<file path="config.mk">
export PLATFORM = asap7
export DESIGN_NAME = transform_streamer_flat
export DESIGN_NICKNAME = d
export VERILOG_FILES = /design/src/rtl/transform_streamer_if.sv /design/src/rtl/transform_streamer.sv /design/src/flat_wrapper.sv
export SDC_FILE = /design/constraint.sdc
export NUM_CORES = 1
export LEC_CHECK = 0
export BUFFER_PORTS_ARGS = -buffer_cell BUFx2_ASAP7_75t_R
export CORE_ASPECT_RATIO = 1.5
export CORE_MARGIN = 1.5
export CORE_UTILIZATION = 45
export CORNER = BC
export CTS_BUF_LIST = BUFx8_ASAP7_75t_R
export DETAILED_ROUTE_END_ITERATION = 16
export GPL_ROUTABILITY_DRIVEN = 0
export PLACE_DENSITY = 0.69
export RECOVER_POWER = 100
export SYNTH_ARGS = -nofsm -noshare
export SYNTH_HDL_FRONTEND = slang
export SYNTH_SLANG_ARGS = --single-unit
</file>
<file path="constraint.sdc">
# times in ps, capacitances in fF
create_clock -name clk -period 191 [get_ports clk]
set_input_delay 38.2 -clock clk [delete_from_list [all_inputs] [get_ports clk]]
set_output_delay 38.2 -clock clk [all_outputs]
set_load 2 [all_outputs]
</file>
<file path="src/rtl/transform_streamer_if.sv">
// Output beat stream of the transform streamer: one {lhs, rhs} character pair per beat.
// The master drives the beat and holds it until the slave accepts it with out_ready.
interface transform_streamer_if #(
  parameter int CHAR_W = 8
) ();
  logic              out_valid;
  logic              out_ready;
  logic [CHAR_W-1:0] out_lhs;
  logic [CHAR_W-1:0] out_rhs;
  logic              out_last;

  modport master (
    output out_valid,
    output out_lhs,
    output out_rhs,
    output out_last,
    input  out_ready
  );

  modport slave (
    input  out_valid,
    input  out_lhs,
    input  out_rhs,
    input  out_last,
    output out_ready
  );
endinterface

</file>
<file path="src/rtl/transform_streamer.sv">
// Looks up a {len, base} line descriptor, then walks the character-pair memory from base
// for len entries, emitting each pair (optionally swapped) as one beat on the output stream.
module transform_streamer #(
  parameter int CHAR_W = 8,
  parameter int ADDR_W = 8,
  parameter int LEN_W  = 6,
  parameter int LINE_W = 6
) (
  input  logic                    clk,
  input  logic                    rst,
  input  logic                    start,
  input  logic [LINE_W-1:0]       line,
  input  logic                    swap,
  output logic [LINE_W-1:0]       ptr_line,
  input  logic [LEN_W+ADDR_W-1:0] ptr_data,
  output logic [ADDR_W-1:0]       mem_addr,
  input  logic [2*CHAR_W-1:0]     mem_dout,
  transform_streamer_if.master    stream,
  output logic                    busy,
  output logic                    done
);

  typedef enum logic [2:0] {
    IDLE,
    LOOKUP,
    FETCH,
    CAPTURE,
    OUT,
    DONE
  } state_t;

  state_t             state;
  logic               swap_q;
  logic [LEN_W-1:0]   len_q;
  logic [LEN_W-1:0]   count;

  logic [LEN_W-1:0]   desc_len;
  logic [ADDR_W-1:0]  desc_base;
  logic [CHAR_W-1:0]  mem_lhs;
  logic [CHAR_W-1:0]  mem_rhs;

  assign desc_len  = ptr_data[LEN_W+ADDR_W-1:ADDR_W];
  assign desc_base = ptr_data[ADDR_W-1:0];
  assign mem_lhs   = mem_dout[2*CHAR_W-1:CHAR_W];
  assign mem_rhs   = mem_dout[CHAR_W-1:0];

  always_ff @(posedge clk or posedge rst) begin
    if (rst) begin
      state            <= IDLE;
      swap_q           <= 1'b0;
      len_q            <= '0;
      count            <= '0;
      ptr_line         <= '0;
      mem_addr         <= '1;
      stream.out_valid <= 1'b0;
      stream.out_lhs   <= '0;
      stream.out_rhs   <= '0;
      stream.out_last  <= 1'b0;
      busy             <= 1'b0;
      done             <= 1'b0;
    end else begin
      case (state)
        IDLE: begin
          // All-ones is the blank address while no walk is in progress.
          mem_addr <= '1;
          if (start) begin
            ptr_line <= line;
            swap_q   <= swap;
            busy     <= 1'b1;
            state    <= LOOKUP;
          end
        end
        LOOKUP: begin
          len_q <= desc_len;
          count <= '0;
          if (desc_len == '0) begin
            done  <= 1'b1;
            state <= DONE;
          end else begin
            mem_addr <= desc_base;
            state    <= FETCH;
          end
        end
        FETCH: begin
          state <= CAPTURE;
        end
        CAPTURE: begin
          stream.out_lhs   <= swap_q ? mem_rhs : mem_lhs;
          stream.out_rhs   <= swap_q ? mem_lhs : mem_rhs;
          stream.out_last  <= (count == len_q - LEN_W'(1));
          stream.out_valid <= 1'b1;
          state            <= OUT;
        end
        OUT: begin
          if (stream.out_ready) begin
            stream.out_valid <= 1'b0;
            if (stream.out_last) begin
              done  <= 1'b1;
              state <= DONE;
            end else begin
              // Address wraps modulo 2^ADDR_W by design.
              mem_addr <= mem_addr + ADDR_W'(1);
              count    <= count + LEN_W'(1);
              state    <= FETCH;
            end
          end
        end
        DONE: begin
          done     <= 1'b0;
          busy     <= 1'b0;
          mem_addr <= '1;
          state    <= IDLE;
        end
        default: begin
          state <= IDLE;
        end
      endcase
    end
  end

endmodule

</file>
<file path="src/flat_wrapper.sv">
// flat-port wrapper written by rule: the top's interface ports become plain ports
module transform_streamer_flat 
#(
  parameter int CHAR_W = 8,
  parameter int ADDR_W = 8,
  parameter int LEN_W  = 6,
  parameter int LINE_W = 6
)
  (clk, rst, start, line, swap, ptr_line, ptr_data, mem_addr, mem_dout, busy, done, stream_out_valid, stream_out_lhs, stream_out_rhs, stream_out_last, stream_out_ready);
  transform_streamer_if #(.CHAR_W(CHAR_W)) stream_i ();
  input  logic clk;
  input  logic rst;
  input  logic start;
  input  logic [LINE_W-1:0] line;
  input  logic swap;
  output logic [LINE_W-1:0] ptr_line;
  input  logic [LEN_W+ADDR_W-1:0] ptr_data;
  output logic [ADDR_W-1:0] mem_addr;
  input  logic [2*CHAR_W-1:0] mem_dout;
  output logic busy;
  output logic done;
  output wire logic [$bits(stream_i.out_valid)-1:0] stream_out_valid;
  output wire logic [$bits(stream_i.out_lhs)-1:0] stream_out_lhs;
  output wire logic [$bits(stream_i.out_rhs)-1:0] stream_out_rhs;
  output wire logic [$bits(stream_i.out_last)-1:0] stream_out_last;
  input wire logic [$bits(stream_i.out_ready)-1:0] stream_out_ready;
  assign stream_out_valid = stream_i.out_valid;
  assign stream_out_lhs = stream_i.out_lhs;
  assign stream_out_rhs = stream_i.out_rhs;
  assign stream_out_last = stream_i.out_last;
  assign stream_i.out_ready = stream_out_ready;
  transform_streamer #(.CHAR_W(CHAR_W), .ADDR_W(ADDR_W), .LEN_W(LEN_W), .LINE_W(LINE_W)) u_core (.clk(clk), .rst(rst), .start(start), .line(line), .swap(swap), .ptr_line(ptr_line), .ptr_data(ptr_data), .mem_addr(mem_addr), .mem_dout(mem_dout), .stream(stream_i), .busy(busy), .done(done));
endmodule
</file>
# Word-level counts from Yosys, hierarchy flattened
# Cells that the tools add are included.
# op_classes
add_sub_neg,3
mul,0
n_div,0
magnitude_cmp,0
n_eq_ne,12
shifts,0
muxes,22
bitwise_logic,0
reduce_logical,15
# ops
operator,count
8-bit two-way mux,5
8-bit one-hot mux with 3 select lines,1
3-bit one-hot mux with 5 select lines,1
3-bit two-way mux,4
6-bit two-way mux,2
6-bit one-hot mux with 2 select lines,1
8-bit by 1-bit adder with 8-bit output (second input constant),1
2-bit inequality test (second input constant),4
2-bit AND reduction,4
4-bit AND reduction,2
6-bit by 1-bit adder with 6-bit output (second input constant),1
3-bit by 2-bit equality test with 1-bit output (second input constant),2
3-bit equality test (second input constant),2
6-bit equality test,1
6-bit logical NOT,1
2-bit nonzero test,3
3-bit nonzero test,2
6-bit by 1-bit subtractor with 6-bit output (second input constant),1
1-bit two-way mux,5
2-bit by 1-bit inequality test with 1-bit output (second input constant),2
1-bit one-hot mux with 2 select lines,2
3-bit by 1-bit equality test with 1-bit output (second input constant),1
3-bit logical NOT,1
1-bit one-hot mux with 3 select lines,1
2 further kinds,2
# totals
regBits,50
latch_bits,0
mem_bits_rw,0
mem_bits_ro,0
in_bits,41
output_inout_bits,34
word_cells,64
n_memories,0

# Depth between registers and ports, before layout
# logic_depth
depth_word,4
mapped_depth,7
depth_no_buf,5

# Least setup slack after synthesis
# No wires, ideal clock.
# synth_timing
path_type,flip-flop to flip-flop
from,reg u_core.state[2]
to,reg u_core.mem_addr[3]
setup_ps,14.8
arrival_time_ps,164.9
t_required_ps,176.2
setup_slack_ps,11.3
stages_incl_launch_ff,8
n_path_buf,2
synth_period_minus_slack_ps,179.7
cell_sequence,DFFASRHQNx1 > BUFx6f > INVx4 > BUFx6f > OR4x2 > NAND2x2 > AO21x1 > AO32x2
# synth_between
elab_chain_len,4
word_cells_on_any_way,11
classes_between,eq/ne (6); mux (1); reduce/logical (4)
# synth_rtl
element,line,rtl
"start, declared",transform_streamer.sv:32,state_t state;
"start signal, assigned",transform_streamer.sv:49,state <= IDLE;
"start signal, assigned",transform_streamer.sv:70,state <= LOOKUP;
"start signal, assigned",transform_streamer.sv:78,state <= DONE;
3-bit equality test or 3-bit logical NOT (tied branches),transform_streamer.sv:62,case (state)
2-bit OR reduction (no line),n/a,
3-bit nonzero test (no line),n/a,
4-bit AND reduction (no line),n/a,
"end signal, assigned",transform_streamer.sv:80,mem_addr <= desc_base;
"end signal, assigned",transform_streamer.sv:102,mem_addr <= mem_addr + ADDR_W'(1);
"end, declared",transform_streamer.sv:16,"output logic [ADDR_W-1:0] mem_addr,"
# Parallel ways exist; a longest one is shown, timed or not.
# A chain may end at the register's enable or synchronous reset.

# Worst setup path after layout
# layout_timing
from,reg u_core.state[0]
to,reg u_core.mem_addr[1]
# Same word-level chain as after synthesis.

==> flow_summary.ini <==
[worst_setup_path]
cp_max_fo = 10
critPathKind = reg -> reg
r2r_start = u_core.state[0]
crit_required_ps = 216
start_kind = flip-flop
critPathArrivalTime_ps = 208
rr_worst_depth = 5
endpoint_kind = flip-flop
critPathLaunch = u_core.state[0]

[drt]
postRouteAntennaNets = 0
drt-pass1-iter-count = 4
vias = 3275
drt-total-wl_um = 907
wire_per_inst_um = 1.69
drt_iter0_markers = 61
viasPerCell = 6.11
drc = 0

[timing]
max_freq_ghz = 5.47
fin_worst_skew_ps = 2.13
slew_viol_final = 0
max_slew_margin_pct = 70.9
rsz0062_at_grt = no
fin_crit_ps = 183
finalSetupTns_ps = 0
hold_ws_ps = 13.9
worst_slew_pin_slew_ps = 93.1
worst_slack_ps = 8.18
hold_viol = 0
setup_violations = 0
fin_crit_sh_pct = 95.7

[clocking]
post_cts_resized = 0
clk_path_buf_depth = 2
postCtsSetupRepairBufs = 0
clkLatencyLatePin_ps = 38
root_buffer = BUFx8
cts.sinks = 50
tritoncts = built
cts_hold_buffers = 0
clk_pin_slew_worst_paths_ps = 14
htreeDepth = 2
cts-buffers-inserted = 5

[final_layout]
final_util_pct = 59.1
antenna_cells = 0
fin_nets = 490
drive_gt1_share_pct = 38.2
layout_common_cells = BUFx2 (80), INVx1 (54), DFFASRHQNx1 (50), TIEHIx1 (50), NAND2x1 (33)
area_growth_pct = 26.3
fillers = 544
finalNonFillerCells = 536
final_cell_area_sq_um = 54.5
final_common_cell = BUFx2

[floorplanning]
die_x_um = 11.0
core_area_sq_um = 92.2
die_area_sq_um = 165
num_rows = 43
ios = 75
initial_utilization_pct = 46.8
dieHeight_um = 15.0

[placed_design]
portBuffers = 74
place_area_sq_um = 53.4
pre_cts_ws_ps = 6.22
dp_hpwl_um = 720
placedCellCount = 528

[status]
status = finished, final reports clean

[global_routing]
grt_usage_pct = 6.83
m4_usage_pct = 1.96
grt_max_degree = 33
grt_pass1_wl_mm = 1.51
grt-ovfl-total = 0
m3_usage_pct = 14.6
top_usage_layer = M3
grt_use_m2_pct = 14.3
grt_pass1_vias = 3119

[synthesis]
yosysUniqueCellTypes = 37
async_flop_share_pct = 100
avgSynthCellArea_sq_um = 0.136
synth_area_sq_um = 43.1
ys_ff_latch = 50
yosysWarningCount = 1
ys_seq_area_share_pct = 44.0
yosys_most_used_dff = DFFASRHQNx1
synth_cells = 317

[min_path]
min_delay_path_depth = 2
min_path_type = in -> reg
hp-start = line[4]

[power_and_ir_drop]
p_leak_nw = 27.6
peakVddDrop_v = 0.00950
power.total_mw = 2.46
cellPowerDensity_nw_per_um2 = 45200

[flow_run]
cap_violations = 0
==> critical path: stages (launching register included) <==
cell and delay [ps]:
DFFASRHQNx1 56, INVx2 18, AND3x1 41, AO32x1 27, OA21x2 16, AO21x2 11
==> metal layers <==
layer	up-vias	routed length (um)
M6	0	0
M4	47	68
M1	1272	-
M5	0	37
M7	-	0
M3	165	475
M2	1791	325
==> cells in the mapped netlist, drive strengths merged, types with 6 or more instances <==
| cell | count | area [sq um] |
|---|---|---|
| NAND2 | 35 | 3.18 |
| AO221 | 6 | 0.889 |
| BUF | 15 | 1.40 |
| AO32 | 10 | 1.22 |
| AND2 | 12 | 1.17 |
| AOI21 | 10 | 1.17 |
| OA211 | 8 | 0.933 |
| OR3 | 6 | 0.569 |
| DFFASRHQN | 50 | 19.0 |
| OA21 | 28 | 2.86 |
| AO21 | 31 | 2.74 |
| INV | 56 | 2.52 |
| AND3 | 8 | 0.700 |
| NOR2 | 13 | 1.14 |
==> cell type report <==
class | count | area, sq um | share of cell area (%)
clock buffer | 6 | 1.05 | 1.93
clock inverter | 2 | 0.146 | 0.268
inverter | 56 | 2.51 | 4.60
multi-input combinational | 195 | 20.1 | 37.0
sequential | 50 | 19.0 | 34.8
tap | 86 | 2.51 | 4.60
tie | 50 | 2.19 | 4.01
timing repair buffer | 91 | 6.97 | 12.8
==> cell families after synthesis <==
logic type,share of synthesized area [%]
buffers and inverters,9.10
other,0.101
xor gates and xnor gates,2.60
and+or+nand+nor,18.8
AOI/OAI and AO/OA,25.4
DFF,44.0
==> registers in the layout, summed over array words and instances, names as in the netlist <==
signal                   flops
u_core.stream.out_lhs        8
u_core.busy                  1
u_core.ptr_line              6
u_core.stream.out_last       1
u_core.count                 6
u_core.state                 3
u_core.done                  1
u_core.mem_addr              8
u_core.len_q                 6
u_core.stream.out_valid      1
u_core.swap_q                1
u_core.stream.out_rhs        8
==> path summary, 6_finish.rpt <==
path | end | slack (ps)
max in group asynchronous | u_core.mem_addr[4] | 119
setup reg to reg | u_core.mem_addr[1] | 8
hold reg to reg | u_core.stream.out_lhs[2] | 40
setup / recovery | u_core.mem_addr[1] | 8
hold / removal | u_core.ptr_line[4] | 14
min in group asynchronous | u_core.done | 29
==> where the power goes <==
part           leakage (nW)  switching (mW)  internal [mW]  total, mW
combinational          20.6           0.690          0.705       1.39
sequential             5.98           0.132          0.654      0.786
clock                  1.01           0.135          0.148      0.283
No activity file was read; power rests on OpenSTA's default activity.
